**src/rtl/comm_frame_rx_if.sv**
```systemverilog
// ---------------------------------------------------------------------------
// comm_frame_rx_if
//   Bundles the two handshakes of the frame assembler together with its
//   status pulses.
//   UART side     : rx_rdy, rx_data (byte in), clr_rx_rdy (consume strobe out)
//   Consumer side : cmd_rdy, cmd, data (frame out), clr_cmd_rdy (ack in)
//   Status        : frm_err (timeout drop pulse), ovrn (overrun pulse)
//   Modports:
//     slave  - the frame assembler itself
//     master - the environment (UART receiver + command consumer)
// ---------------------------------------------------------------------------
interface comm_frame_rx_if;
  logic        rx_rdy;
  logic [7:0]  rx_data;
  logic        clr_rx_rdy;
  logic        cmd_rdy;
  logic [7:0]  cmd;
  logic [15:0] data;
  logic        clr_cmd_rdy;
  logic        frm_err;
  logic        ovrn;

  modport slave (
    input  rx_rdy, rx_data, clr_cmd_rdy,
    output clr_rx_rdy, cmd_rdy, cmd, data, frm_err, ovrn
  );

  modport master (
    output rx_rdy, rx_data, clr_cmd_rdy,
    input  clr_rx_rdy, cmd_rdy, cmd, data, frm_err, ovrn
  );
endinterface

```
**src/rtl/comm_frame_rx.sv**
```systemverilog
// ---------------------------------------------------------------------------
// comm_frame_rx
//   Assembles three consecutive UART bytes (opcode, data high, data low) into
//   one command frame. A partial frame is discarded if the gap between two of
//   its bytes reaches TIMEOUT clocks, so a lost byte cannot shift the framing.
//
//   Parameters:
//     TIMEOUT - clocks allowed between bytes of one frame (>= 2)
//     TO_W    - timeout counter width, must hold TIMEOUT-1
//   Ports:
//     clk - system clock, rising edge
//     rst - asynchronous active-high reset
//     bus - comm_frame_rx_if.slave:
//             rx_rdy/rx_data in, clr_rx_rdy out (combinational = rx_rdy)
//             cmd_rdy/cmd/data out, clr_cmd_rdy in
//             frm_err, ovrn one-cycle status pulses out
// ---------------------------------------------------------------------------
module comm_frame_rx #(
  parameter int TIMEOUT = 65536,
  parameter int TO_W    = 17
) (
  input  logic            clk,
  input  logic            rst,
  comm_frame_rx_if.slave  bus
);

  typedef enum logic [1:0] {
    IDLE    = 2'd0,
    WAIT_HI = 2'd1,
    WAIT_LO = 2'd2
  } state_t;

  localparam logic [TO_W-1:0] TO_LAST = TO_W'(TIMEOUT - 1);

  state_t          state, state_nxt;
  logic [TO_W-1:0] cnt, cnt_nxt;
  logic [7:0]      op_sh, hi_sh;

  logic accept;
  logic cap_op;
  logic cap_hi;
  logic complete;
  logic timeout;

  // Every presented byte is taken in the cycle it is seen, whatever the state.
  assign accept         = bus.rx_rdy;
  assign bus.clr_rx_rdy = bus.rx_rdy;

  // -------------------------------------------------------------------------
  // Next-state / control decode
  // -------------------------------------------------------------------------
  always_comb begin
    // NOTE: every signal assigned below gets a default first, so no path
    // through the case can leave one unassigned and infer a latch.
    state_nxt = state;
    cnt_nxt   = cnt;
    cap_op    = 1'b0;
    cap_hi    = 1'b0;
    complete  = 1'b0;
    timeout   = 1'b0;

    unique case (state)
      IDLE: begin
        cnt_nxt = '0;
        if (accept) begin
          cap_op    = 1'b1;
          state_nxt = WAIT_HI;
        end
      end

      WAIT_HI: begin
        if (accept) begin
          // A byte in the timeout cycle still wins.
          cap_hi    = 1'b1;
          cnt_nxt   = '0;
          state_nxt = WAIT_LO;
        end else if (cnt >= TO_LAST) begin
          timeout   = 1'b1;
          cnt_nxt   = '0;
          state_nxt = IDLE;
        end else begin
          cnt_nxt   = cnt + TO_W'(1);
        end
      end

      WAIT_LO: begin
        if (accept) begin
          complete  = 1'b1;
          cnt_nxt   = '0;
          state_nxt = IDLE;
        end else if (cnt >= TO_LAST) begin
          timeout   = 1'b1;
          cnt_nxt   = '0;
          state_nxt = IDLE;
        end else begin
          cnt_nxt   = cnt + TO_W'(1);
        end
      end

      default: begin
        state_nxt = IDLE;
        cnt_nxt   = '0;
      end
    endcase
  end

  // -------------------------------------------------------------------------
  // State and timeout counter
  // -------------------------------------------------------------------------
  // NOTE: sequential blocks use non-blocking assignments only, so every
  // register samples the pre-edge values regardless of block ordering.
  always_ff @(posedge clk or posedge rst) begin
    if (rst) begin
      state <= IDLE;
      cnt   <= '0;
    end else begin
      state <= state_nxt;
      cnt   <= cnt_nxt;
    end
  end

  // -------------------------------------------------------------------------
  // Shadow bytes of the frame under assembly
  // -------------------------------------------------------------------------
  // NOTE: the shadows are plain registers, not a memory, and are reset so the
  // datapath starts from a known value after reset.
  always_ff @(posedge clk or posedge rst) begin
    if (rst) begin
      op_sh <= 8'h00;
      hi_sh <= 8'h00;
    end else begin
      if (cap_op) op_sh <= bus.rx_data;
      if (cap_hi) hi_sh <= bus.rx_data;
    end
  end

  // -------------------------------------------------------------------------
  // Frame outputs and status pulses
  // -------------------------------------------------------------------------
  always_ff @(posedge clk or posedge rst) begin
    if (rst) begin
      bus.cmd     <= 8'h00;
      bus.data    <= 16'h0000;
      bus.cmd_rdy <= 1'b0;
      bus.frm_err <= 1'b0;
      bus.ovrn    <= 1'b0;
    end else begin
      bus.frm_err <= timeout;
      // Overrun only when the consumer has not acknowledged in this cycle.
      bus.ovrn    <= complete & bus.cmd_rdy & ~bus.clr_cmd_rdy;
      if (complete) begin
        // Completion beats a same-cycle acknowledge.
        bus.cmd     <= op_sh;
        bus.data    <= {hi_sh, bus.rx_data};
        bus.cmd_rdy <= 1'b1;
      end else if (bus.clr_cmd_rdy) begin
        bus.cmd_rdy <= 1'b0;
      end
    end
  end

endmodule

```
**src/flat_wrapper.sv**
```systemverilog
// flat-port wrapper written by rule: the top's interface ports become plain ports
module comm_frame_rx_flat 
#(
  parameter int TIMEOUT = 65536,
  parameter int TO_W    = 17
)
  (clk, rst, bus_rx_rdy, bus_rx_data, bus_clr_cmd_rdy, bus_clr_rx_rdy, bus_cmd_rdy, bus_cmd, bus_data, bus_frm_err, bus_ovrn);
  comm_frame_rx_if bus_i ();
  input  logic clk;
  input  logic rst;
  input wire logic [$bits(bus_i.rx_rdy)-1:0] bus_rx_rdy;
  input wire logic [$bits(bus_i.rx_data)-1:0] bus_rx_data;
  input wire logic [$bits(bus_i.clr_cmd_rdy)-1:0] bus_clr_cmd_rdy;
  output wire logic [$bits(bus_i.clr_rx_rdy)-1:0] bus_clr_rx_rdy;
  output wire logic [$bits(bus_i.cmd_rdy)-1:0] bus_cmd_rdy;
  output wire logic [$bits(bus_i.cmd)-1:0] bus_cmd;
  output wire logic [$bits(bus_i.data)-1:0] bus_data;
  output wire logic [$bits(bus_i.frm_err)-1:0] bus_frm_err;
  output wire logic [$bits(bus_i.ovrn)-1:0] bus_ovrn;
  assign bus_i.rx_rdy = bus_rx_rdy;
  assign bus_i.rx_data = bus_rx_data;
  assign bus_i.clr_cmd_rdy = bus_clr_cmd_rdy;
  assign bus_clr_rx_rdy = bus_i.clr_rx_rdy;
  assign bus_cmd_rdy = bus_i.cmd_rdy;
  assign bus_cmd = bus_i.cmd;
  assign bus_data = bus_i.data;
  assign bus_frm_err = bus_i.frm_err;
  assign bus_ovrn = bus_i.ovrn;
  comm_frame_rx #(.TIMEOUT(TIMEOUT), .TO_W(TO_W)) u_core (.clk(clk), .rst(rst), .bus(bus_i));
endmodule
```
**config.mk**
```make
export PLATFORM = ihp-sg13g2
export DESIGN_NAME = comm_frame_rx_flat
export DESIGN_NICKNAME = d
export VERILOG_FILES = /design/src/rtl/comm_frame_rx_if.sv /design/src/rtl/comm_frame_rx.sv /design/src/flat_wrapper.sv
export SDC_FILE = /design/constraint.sdc
export NUM_CORES = 1
export LEC_CHECK = 0
export BUFFER_PORTS_ARGS = -buffer_cell sg13g2_buf_2
export CORE_AREA = 30 30 127 130
export DETAILED_ROUTE_END_ITERATION = 10
export DIE_AREA = 0 0 157 160
export MAX_ROUTING_LAYER = Metal4
export PLACE_DENSITY = 0.73
export SKIP_CTS_REPAIR_TIMING = 1
export SLEW_MARGIN = 5
export SYNTH_ARGS = -nofsm -noshare
export SYNTH_HDL_FRONTEND = slang
export SYNTH_SLANG_ARGS = --single-unit
```
**constraint.sdc**
```tcl
create_clock -name clk -period 4.45 [get_ports clk]
set_clock_uncertainty 0.1 [all_clocks]
set_input_delay 0.2225 -clock clk [delete_from_list [all_inputs] [get_ports clk]]
set_output_delay 0.2225 -clock clk [all_outputs]
set_load 0.005 [all_outputs]
```
## Word-level counts from Yosys, hierarchy flattened

Cells that the tools add are included.

| word-level totals | value |
|---|---|
| bits in registers | 62 |
| input port bits | 12 |
| output and inout port bits | 28 |
| word-level logic and storage cells | 37 |

| cells by class | value |
|---|---|
| add/subtract/negate cells | 1 |
| order comparisons | 1 |
| equal/unequal tests | 3 |
| mux-type cells | 17 |
| bitwise operators | 3 |
| reductions and logical operators | 3 |

Operator list:

| cell | count |
|---|---|
| 2-to-1 mux 17 bit | 3 |
| adder 17 x 1 -> 17 bit (second input constant) | 1 |
| greater-or-equal comparator 17 x 16 -> 1 bit (second input constant) | 1 |
| 2-to-1 mux 1 bit | 9 |
| 2-to-1 mux 2 bit | 4 |
| case mux 2 bit (3 select lines) | 1 |
| AND 1 bit | 2 |
| == test 2 x 1 -> 1 bit (second input constant) | 1 |
| == test 2 bit (second input constant) | 1 |
| zero test 2 bit | 1 |
| inequality test 2 bit (second input constant) | 1 |
| nonzero test 2 bit | 1 |
| OR reduction 2 bit | 1 |
| NOT 1 bit | 1 |

## Depth between registers and ports, before layout

Gate-level depths: netlist of the first run.

| depth | value |
|---|---|
| word-level depth | 4 |
| gate-level depth with buffers | 6 |
| depth with buffers taken out | 4 |

## Worst setup path after synthesis of the first run

OpenSTA, ideal clock, no wires.

| timing path | value |
|---|---|
| path type | register -> register |
| start | reg u_core.cnt[0] |
| end | reg u_core.cnt[6] |
| library setup time | 0.125 ns |
| data arrival time | 0.874 ns |
| required time | 4.225 ns |
| path slack | 3.351 ns |
| stages on the path, launching flop included | 7 |
| buffers on the path | 2 |
| clock period less this slack | 1.099 ns |
| cells stage by stage | dfrbpq_1 -> nand4_1 -> buf_4 -> nor4_2 -> a21o_1 -> buf_8 -> a21oi_1 |

| between the ends | value |
|---|---|
| cells in the longest elaborated chain, start to end | 4 |
| elaborated cells on any way between the ends | 5 |
| classes of those cells | 1 x add/sub; 1 x order compare; 3 x mux |

Ends and longest elaborated chain:

| element | RTL line | source |
|---|---|---|
| from (decl) | comm_frame_rx.sv:36 | `logic [TO_W-1:0] cnt, cnt_nxt;` |
| from (signal assigned) | comm_frame_rx.sv:118 | `cnt <= cnt_nxt;` |
| adder 17 x 1 -> 17 bit / greater-or-equal comparator 17 x 16 -> 1 bit (equally long branches) | - |  |
| 2-to-1 mux 17 bit (*) | comm_frame_rx.sv:77, comm_frame_rx.sv:91 |  |
| 2-to-1 mux 17 bit (*) | comm_frame_rx.sv:87 | `if (accept) begin` |
| 2-to-1 mux 17 bit (*) | - |  |
| via u_core.cnt_nxt[6] | comm_frame_rx.sv:36 |  |

Mark *: on every way through the listed nets, which the timed path passes. The rest lies on a longest branch.
A chain may end at the register's enable or synchronous reset.

## Worst setup path after layout of the first run

| timing path | value |
|---|---|
| start | reg u_core.state[0] |
| end | reg u_core.bus.data[13] (netlist name) |

| between the ends | value |
|---|---|
| cells in the longest elaborated chain, start to end | 2 |

Ends and longest elaborated chain:

| element | RTL line | source |
|---|---|---|
| from (decl) | comm_frame_rx.sv:35 | `state_t state, state_nxt;` |
| from (signal assigned) | comm_frame_rx.sv:117 | `state <= state_nxt;` |
| == test 2 bit | comm_frame_rx.sv:62 | `unique case (state)` |
| 2-to-1 mux 1 bit | comm_frame_rx.sv:62 |  |

Every way passes these cells.

==> flow_summary.json, run 1 <==
{
  "outcome": "finished, violations left",
  "violations": "max-fanout violations",
  "tritoncts": "built",
  "min_period_ns": 1.373,
  "die_h_um": 160,
  "die_w_um": 157,
  "yosysMostFrequentCell": "dfrbpq_1",
  "fmax_mhz": 728.1,
  "grt_pass1_wl_mm": 10.81,
  "h-tree-depth": 4,
  "drt_wl_total_mm": 7.034,
  "finalNetCount": 272,
  "setup-tns-final_ns": 0,
  "antenna_found_initial": 0,
  "ys_ff_latch": 61,
  "synthDistinctLibCells": 24,
  "finalMaxSlewViolations": 0,
  "synth_fp_nets": 199,
  "layout-drive-gt1-share": 0.2261,
  "clk_pin_slew_ns": 0.03,
  "insertion_delay_ns": 0.32,
  "worstSetupStartpointType": "flip-flop",
  "io_pins": 40,
  "hpwl_mm": 5.345,
  "arrival_ns": 1.47,
  "first_iter_violations": 51,
  "io_buffers": 39,
  "ys_top_cells_by_count": "61 x dfrbpq_1, 40 x mux2_1, 20 x nor2_1",
  "ys_warn_count": 1,
  "dpl-instance-area_sq_um": 4957,
  "antenna_cells": 0,
  "gp_congestion": 0.6121,
  "vdd_drop_max_mv": 2.369,
  "rows": 26,
  "drv_cap": 0,
  "slew_headroom": 0.8908,
  "syn_area_sq_um": 4587,
  "ys_top_cells_by_area": "dfrbpq_1 65%, mux2_1 16%, nor2_1 3.2%, xnor2_1 3.2%, nand2_1 1.3%",
  "grt_pass1_vias": 1627,
  "powerDensity_nw_per_um2": 327.6,
  "grt_max_degree": 17,
  "start_util": 0.4837,
  "root_buffer": "buf_4",
  "p_leak_nw": 285.3,
  "worst_pin_slew_ns": 0.2739,
  "dr.pass1.iters": 4,
  "end_kind": "flip-flop",
  "drc": 0,
  "crit_required_ns": 4.55,
  "p_total_mw": 1.801,
  "drv_fanout": 1,
  "numCtsBuffers": 17,
  "synthCells": 187,
  "dieArea_sq_um": 25120,
  "wl_per_cell_um": 26.95,
  "grtUsageTotal": 0.05583,
  "synth_top_area_cell": "dfrbpq_1",
  "core_sq_um": 9482,
  "min_period_over_period": 0.3086,
  "area_growth_pct": 19.82,
  "avgSynthCellArea_sq_um": 24.53,
  "design_area_sq_um": 5496,
  "ys_seq_area_frac": 0.6515,
  "crit_type": "flip-flop to flip-flop",
  "yosys.area.top_type_share": 0.6515,
  "via_count": 1529,
  "drtAntennaViolNets": 0,
  "finalHoldViolations": 0,
  "cts_buffer_depth": 2,
  "synth-main-ff-cell": "dfrbpq_1",
  "tap-cell-count": 0,
  "setup_viol": 0,
  "worstPathMaxFanout": 8,
  "hp-class": "input port to flip-flop",
  "cts_sinks": 61,
  "grt_setup_unrepaired": "no",
  "num-fill-cells": 484,
  "grt.overflow.total": 0,
  "hold_slack_ns": 0.01764,
  "vias_per_cell": 5.858
}
-- state kept, by name, summed over array words and instances (netlist names) --
signal              count
u_core.bus.data        16
u_core.bus.frm_err      1
u_core.op_sh            8
u_core.state            2
u_core.cnt             16
u_core.bus.cmd          8
u_core.hi_sh            8
u_core.bus.cmd_rdy      1
u_core.bus.ovrn         1
-- power by group --
part / internal [mW] / switching, mW / total [mW]
Clock: 0.272 / 0.145 / 0.417
Combinational: 0.194 / 0.109 / 0.303
Sequential: 1.01 / 0.0684 / 1.08
Total: 1.48 / 0.322 / 1.80
-- final timing paths --
path                               startpoint                  end  slack (ns)  cells past startpoint
min in group asynchronous                 rst        u_core.cnt[4]        0.11                      2
max in group asynchronous                 rst   u_core.bus.data[4]        3.40                      5
max                           u_core.state[0]  u_core.bus.data[13]        3.08                      5
min reg2reg                u_core.bus.cmd_rdy      u_core.bus.ovrn        0.20                      2
max reg2reg                   u_core.state[0]  u_core.bus.data[13]        3.08                      5
min                            bus_rx_data[5]      u_core.op_sh[5]        0.02                      2
-- metal layers --
layer,up-vias,share of wire,wire length [um],GRT usage
Metal1,838,-,-,-
Metal2,679,0.53,3743,0.09878
Metal3,12,0.46,3217,0.06615
Metal4,0,0.010,73,0
Metal5,-,0,0,-
-- cell families after synthesis --
logic type	share of synthesized area
xor gates and xnor gates	0.04430
DFF	0.6515
muxes	0.1582
AOI/OAI and AO/OA	0.01503
buffers and inverters	0.02729
and+or+nand+nor	0.1036
-- layout by cell type (no fill, tap or decap), types with 2 or more instances in the layout --
cell | Yosys | routed
dfrbpq_1 | 61 | 61
mux2_1 | 40 | 40
buf_2 | 2 | 39
nor2_1 | 20 | 20
buf_8 | 1 | 16
buf_1 | 3 | 15
xnor2_1 | 10 | 10
inv_1 | 6 | 9
nand2_1 | 8 | 8
dlygate4sd3_1 | 0 | 8
nor4_1 | 5 | 5
nand4_1 | 4 | 4
nand3_1 | 4 | 4
a21o_1 | 4 | 4
xor2_1 | 4 | 4
nand2b_1 | 3 | 3
nor4_2 | 2 | 2
or2_1 | 2 | 2
-- worst max-delay path, cell delays in order (launching register included) --
cell and delay (ns):
dfrbpq_1 0.20, nand2b_1 0.10, or2_1 0.16, buf_1 0.22, buf_1 0.26, mux2_1 0.22
-- area by class of cell --
class                      instances  area [sq um]  area share
sequential                        61          2988      0.5437
inverter                           6         32.66    0.005943
clock buffer                      17         391.9     0.07131
multi-input combinational        112          1473      0.2681
clock inverter                     3         16.33    0.002971
timing repair buffer              62         593.3      0.1080
-- stage by stage --
| step | setup WS, ns | utilization | instances |
|---|---|---|---|
| 2_1_floorplan | 2.849 | - | 187 |
| 3_3_place_gp | 3.024 | 0.5228 | 233 |
| 3_5_place_dp | 2.981 | 0.5228 | 233 |
| 4_1_cts | 3.069 | 0.5658 | 253 |
| 5_1_grt | 2.988 | 0.5796 | 261 |
| 6_report | 3.077 | 0.5796 | 261 |
Note: power is estimated with default switching activity, not from simulation.
==> inputs of run 2 (changes only) <==
- PLACE_DENSITY: 0.73 -> 0.76
- clock period: 4.45 -> 1.2 ns (I/O delays scaled with it)
==> flow_summary.json, run 2 (synthesized netlist as in run 1, its figures left out) <==
{
  "outcome": "finished, violations left",
  "violations": "max-fanout violations",
  "crit_buf_inv": 1,
  "cp.depth": 5,
  "io_buffers": 39,
  "vias_per_cell": 5.622,
  "wl_metal4_um": 57,
  "h-tree-depth": 4,
  "rows": 26,
  "hpwl_mm": 5.688,
  "grt_pass1_wl_mm": 10.89,
  "die_h_um": 160,
  "worstPathMaxFanout": 7,
  "grt_max_degree": 17,
  "crit_required_ns": 1.31,
  "tap-cell-count": 0,
  "reg2regPathDepth": 5,
  "wl_metal3_mm": 3.215,
  "top_regs": "u_core.bus.data (16), u_core.cnt (16)",
  "min_period_ns": 1.193,
  "crit_family": "simple AND/OR/NAND/NOR gates",
  "crit_chain": "nand4_1 > buf_2 > nor4_1 > xnor2_1 > nor2_1",
  "grtUsageTotal": 0.05610,
  "area_growth_pct": 25.91,
  "gp_congestion": 0.6083,
  "slew_headroom": 0.9159,
  "tritoncts": "built",
  "drc": 0,
  "layout-drive-gt1-share": 0.2650,
  "finalMaxSlewViolations": 0,
  "die_w_um": 157,
  "vdd_drop_max_mv": 5.646,
  "dieArea_sq_um": 25120,
  "endpoint": "u_core.cnt[13]",
  "finalNetCount": 294,
  "dr.pass1.iters": 4,
  "powerDensity_nw_per_um2": 1167,
  "worstSetupStartpointType": "flip-flop",
  "io_pins": 40,
  "drt-metal2-wl_mm": 4.152,
  "num-fill-cells": 458,
  "min_period_over_period": 0.9943,
  "r2r-start": "u_core.cnt[3]",
  "grt.overflow.total": 0,
  "drtAntennaViolNets": 0,
  "fmax_mhz": 838.1,
  "p_total_mw": 6.741,
  "startpoint": "u_core.cnt[3]",
  "drv_cap": 0,
  "via_count": 1591,
  "critical_path.max_stage_delay_ns": 0.21,
  "min_from": "bus_clr_cmd_rdy",
  "wl_per_cell_um": 26.24,
  "drv_fanout": 1,
  "r2r_slack_ns": 0.007,
  "first_iter_violations": 67,
  "final_common_cell": "dfrbpq_1",
  "root_buffer": "buf_4",
  "insertion_delay_ns": 0.33,
  "hp-class": "input port to flip-flop",
  "antenna_found_initial": 0,
  "final_cell_mix": "60 x dfrbpq_1, 47 x buf_2, 40 x mux2_1",
  "end_kind": "flip-flop",
  "start_util": 0.4837,
  "arrival_ns": 1.30,
  "grt_setup_unrepaired": "yes",
  "antenna_cells": 0,
  "crit_slowest_cell": "nand4_1",
  "worst_pin_slew_ns": 0.2109,
  "hold_slack_ns": 0.1845,
  "core_sq_um": 9482,
  "setup-tns-final_ns": 0,
  "grt_pass1_vias": 1664,
  "cts_sinks": 61,
  "numCtsBuffers": 17,
  "crit_type": "flip-flop to flip-flop",
  "cts_buffer_depth": 2,
  "clk_pin_slew_ns": 0.03,
  "setup_viol": 0,
  "hold_path_depth": 4,
  "drt_wl_total_mm": 7.426,
  "rr_endpoint": "u_core.cnt[13]",
  "finalHoldViolations": 0,
  "p_leak_nw": 276.5
}
[run 2: cell types whose count changed in the layout (fill, tap and decap cells not counted)]
cell / before / now
nor4_1: 5 / 4
buf_8: 16 / 19
inv_1: 9 / 8
dfrbpq_2: 0 / 1
inv_2: 0 / 1
nor3_2: 1 / 2
dfrbpq_1: 61 / 60
dlygate4sd3_1: 8 / 11
nor4_2: 2 / 3
buf_2: 39 / 47
nor3_1: 1 / 0
buf_4: 1 / 2
buf_1: 15 / 22
[run 2: how the worst min path moves through the flow]
| stage | to | slack [ns] |
|---|---|---|
| after floorplan | bus_clr_rx_rdy | 0.07 |
| after global placement | u_core.bus.ovrn | 0.15 |
| after detailed placement | u_core.bus.ovrn | 0.15 |
| after CTS | u_core.bus.ovrn | -0.19 |
| after global routing | u_core.bus.ovrn | 0.17 |
| final | u_core.bus.ovrn | 0.18 |
[run 2: metal layers]
metal | track usage | part of all wire | up-vias
Metal1 | - | - | 881
Metal3 | 0.06529 | 0.43 | 16
Metal2 | 0.1007 | 0.56 | 694
Metal5 | - | 0 | -
Metal4 | 0 | 0.0077 | 0
[run 2: cell type report]
class | count | area [sq um] | share of cell area
clock buffer | 17 | 391.9 | 0.06786
clock inverter | 3 | 16.33 | 0.002828
inverter | 6 | 34.47 | 0.005969
multi-input combinational | 112 | 1491 | 0.2582
sequential | 61 | 2990 | 0.5177
timing repair buffer | 84 | 851.0 | 0.1473
[run 2: power breakdown]
part | total, mW | switching, mW | internal (mW)
logic | 1.21 | 0.428 | 0.784
registers | 3.98 | 0.226 | 3.75
clock network | 1.55 | 0.539 | 1.01
[run 2: through the flow]
step	instances	setup slack, ns	util	area [sq um]
floorplan	187	0.1006	-	4589
global placement	250	0.05688	0.5429	5147
detailed placement	250	0.01670	0.5429	5147
CTS	270	0.009618	0.5859	5556
global route	283	-0.04505	0.6091	5775
finish	283	0.006871	0.6091	5775
[run 2: worst min-delay path: stages]
cell,delay [ns]
dlygate4sd3_1,0.35
buf_2,0.07
nand2b_1,0.07
nor2_1,0.03
==> inputs of run 3 (changes only) <==
- REMOVE_ABC_BUFFERS: default -> 1
==> flow_summary.json, run 3 (synthesized netlist as in run 1, its figures left out) <==
{
  "slew_headroom": 0.9189,
  "dpl.cell_count": 250,
  "drv_fanout": 1,
  "setup-tns-final_ns": 0,
  "antenna_found_initial": 0,
  "final_common_cell": "dfrbpq_1",
  "top_regs": "u_core.bus.data (16), u_core.cnt (16)",
  "area_growth_pct": 24.68,
  "via_count": 1609,
  "grt_pass1_vias": 1756,
  "vias_per_cell": 5.726,
  "finalNetCount": 292,
  "grt_setup_unrepaired": "no",
  "crit_chain": "nand4_1 > buf_2 > nor4_2 > a21o_1 > buf_2 > a21oi_1",
  "grt_pass1_wl_mm": 11.12,
  "worstPathMaxFanout": 6,
  "root_buffer": "buf_4",
  "crit_buf_inv": 2,
  "insertion_delay_ns": 0.33,
  "drc": 0,
  "rr_endpoint": "u_core.cnt[6]",
  "p_total_mw": 6.734,
  "p_leak_nw": 279.5,
  "arrival_ns": 1.24,
  "start_util": 0.4837,
  "r2r-start": "u_core.cnt[3]",
  "vdd_drop_max_mv": 6.878,
  "drt_wl_total_mm": 7.248,
  "r2r_slack_ns": 0.07,
  "final_cell_mix": "61 x dfrbpq_1, 46 x buf_2, 40 x mux2_1",
  "design_area_sq_um": 5719,
  "crit_type": "flip-flop to flip-flop",
  "rows": 26,
  "io_pins": 40,
  "cts_sinks": 61,
  "hp-class": "input port to asynchronous set/reset pin",
  "crit_family": "simple AND/OR/NAND/NOR gates",
  "grt.overflow.total": 0,
  "num-fill-cells": 451,
  "crit_required_ns": 1.31,
  "first_iter_violations": 57,
  "setup_viol": 0,
  "final_cells": 281,
  "antenna_cells": 0,
  "fmax_mhz": 884.9,
  "dieArea_sq_um": 25120,
  "grtUsageTotal": 0.05589,
  "min_period_over_period": 0.9418,
  "io_buffers": 39,
  "clk_pin_slew_ns": 0.03,
  "tritoncts": "built",
  "drv_cap": 0,
  "die_h_um": 160,
  "drtAntennaViolNets": 0,
  "finalMaxSlewViolations": 0,
  "dr.pass1.iters": 4,
  "end_kind": "flip-flop",
  "critical_path.max_stage_delay_ns": 0.18,
  "tap-cell-count": 0,
  "layout-drive-gt1-share": 0.2491,
  "worstSetupStartpointType": "flip-flop",
  "finalHoldViolations": 2,
  "numCtsBuffers": 17,
  "hpwl_mm": 5.439,
  "violations": "negative hold slack, max-fanout violations",
  "reg2regPathDepth": 6,
  "hold_slack_ns": -0.00002512,
  "core_sq_um": 9482,
  "min_period_ns": 1.130,
  "gp_congestion": 0.6060,
  "wl_per_cell_um": 25.79,
  "die_w_um": 157,
  "h-tree-depth": 4,
  "dpl-instance-area_sq_um": 5137,
  "worst_pin_slew_ns": 0.2034,
  "cts_buffer_depth": 2,
  "grt_max_degree": 17,
  "outcome": "finished, violations left",
  "powerDensity_nw_per_um2": 1177,
  "crit_slowest_cell": "dfrbpq_1",
  "worst_path_most_repeated_cell": "buf_2"
}
run 3: worst max path at each step:
stage / slack [ns] / endpoint / startpoint / depth (start not counted)
floorplan: -0.24 / u_core.bus.cmd[0] / rst / 1
global placement: 0.05 / u_core.cnt[12] / u_core.cnt[0] / 5
detailed placement: 0.03 / u_core.cnt[12] / u_core.cnt[0] / 5
CTS: 0.02 / u_core.cnt[12] / u_core.cnt[0] / 5
global route: 0.002 / u_core.cnt[12] / u_core.cnt[4] / 5
finish: 0.07 / u_core.cnt[6] / u_core.cnt[3] / 6
run 3: per-stage QoR:
| step | util | worst slack (ns) |
|---|---|---|
| after floorplan | - | -0.2383 |
| after global placement | 0.5417 | 0.05159 |
| after detailed placement | 0.5417 | 0.03087 |
| after CTS | 0.5848 | 0.01790 |
| after global routing | 0.6031 | 0.002496 |
| final | 0.6031 | 0.06987 |
run 3: where the power goes:
part	total (mW)	switching, mW	internal, mW
Sequential	3.99	0.235	3.76
Combinational	1.19	0.434	0.757
Clock	1.55	0.543	1.01
Total	6.73	1.21	5.52
run 3: per-layer routing:
layer | GRT usage | vias up | wire length (um)
Metal5 | - | - | 0
Metal1 | - | 883 | -
Metal3 | 0.06998 | 14 | 3330
Metal2 | 0.09417 | 712 | 3867
Metal4 | 0 | 0 | 51
run 3: layout make-up:
| cell class | count | area (sq um) | area share |
|---|---|---|---|
| Clock buffer | 17 | 391.9 | 0.06853 |
| Clock inverter | 3 | 16.33 | 0.002855 |
| Inverter | 6 | 32.66 | 0.005711 |
| Multi-Input combinational cell | 112 | 1473 | 0.2576 |
| Sequential cell | 61 | 2988 | 0.5225 |
| Timing Repair Buffer | 82 | 816.5 | 0.1428 |
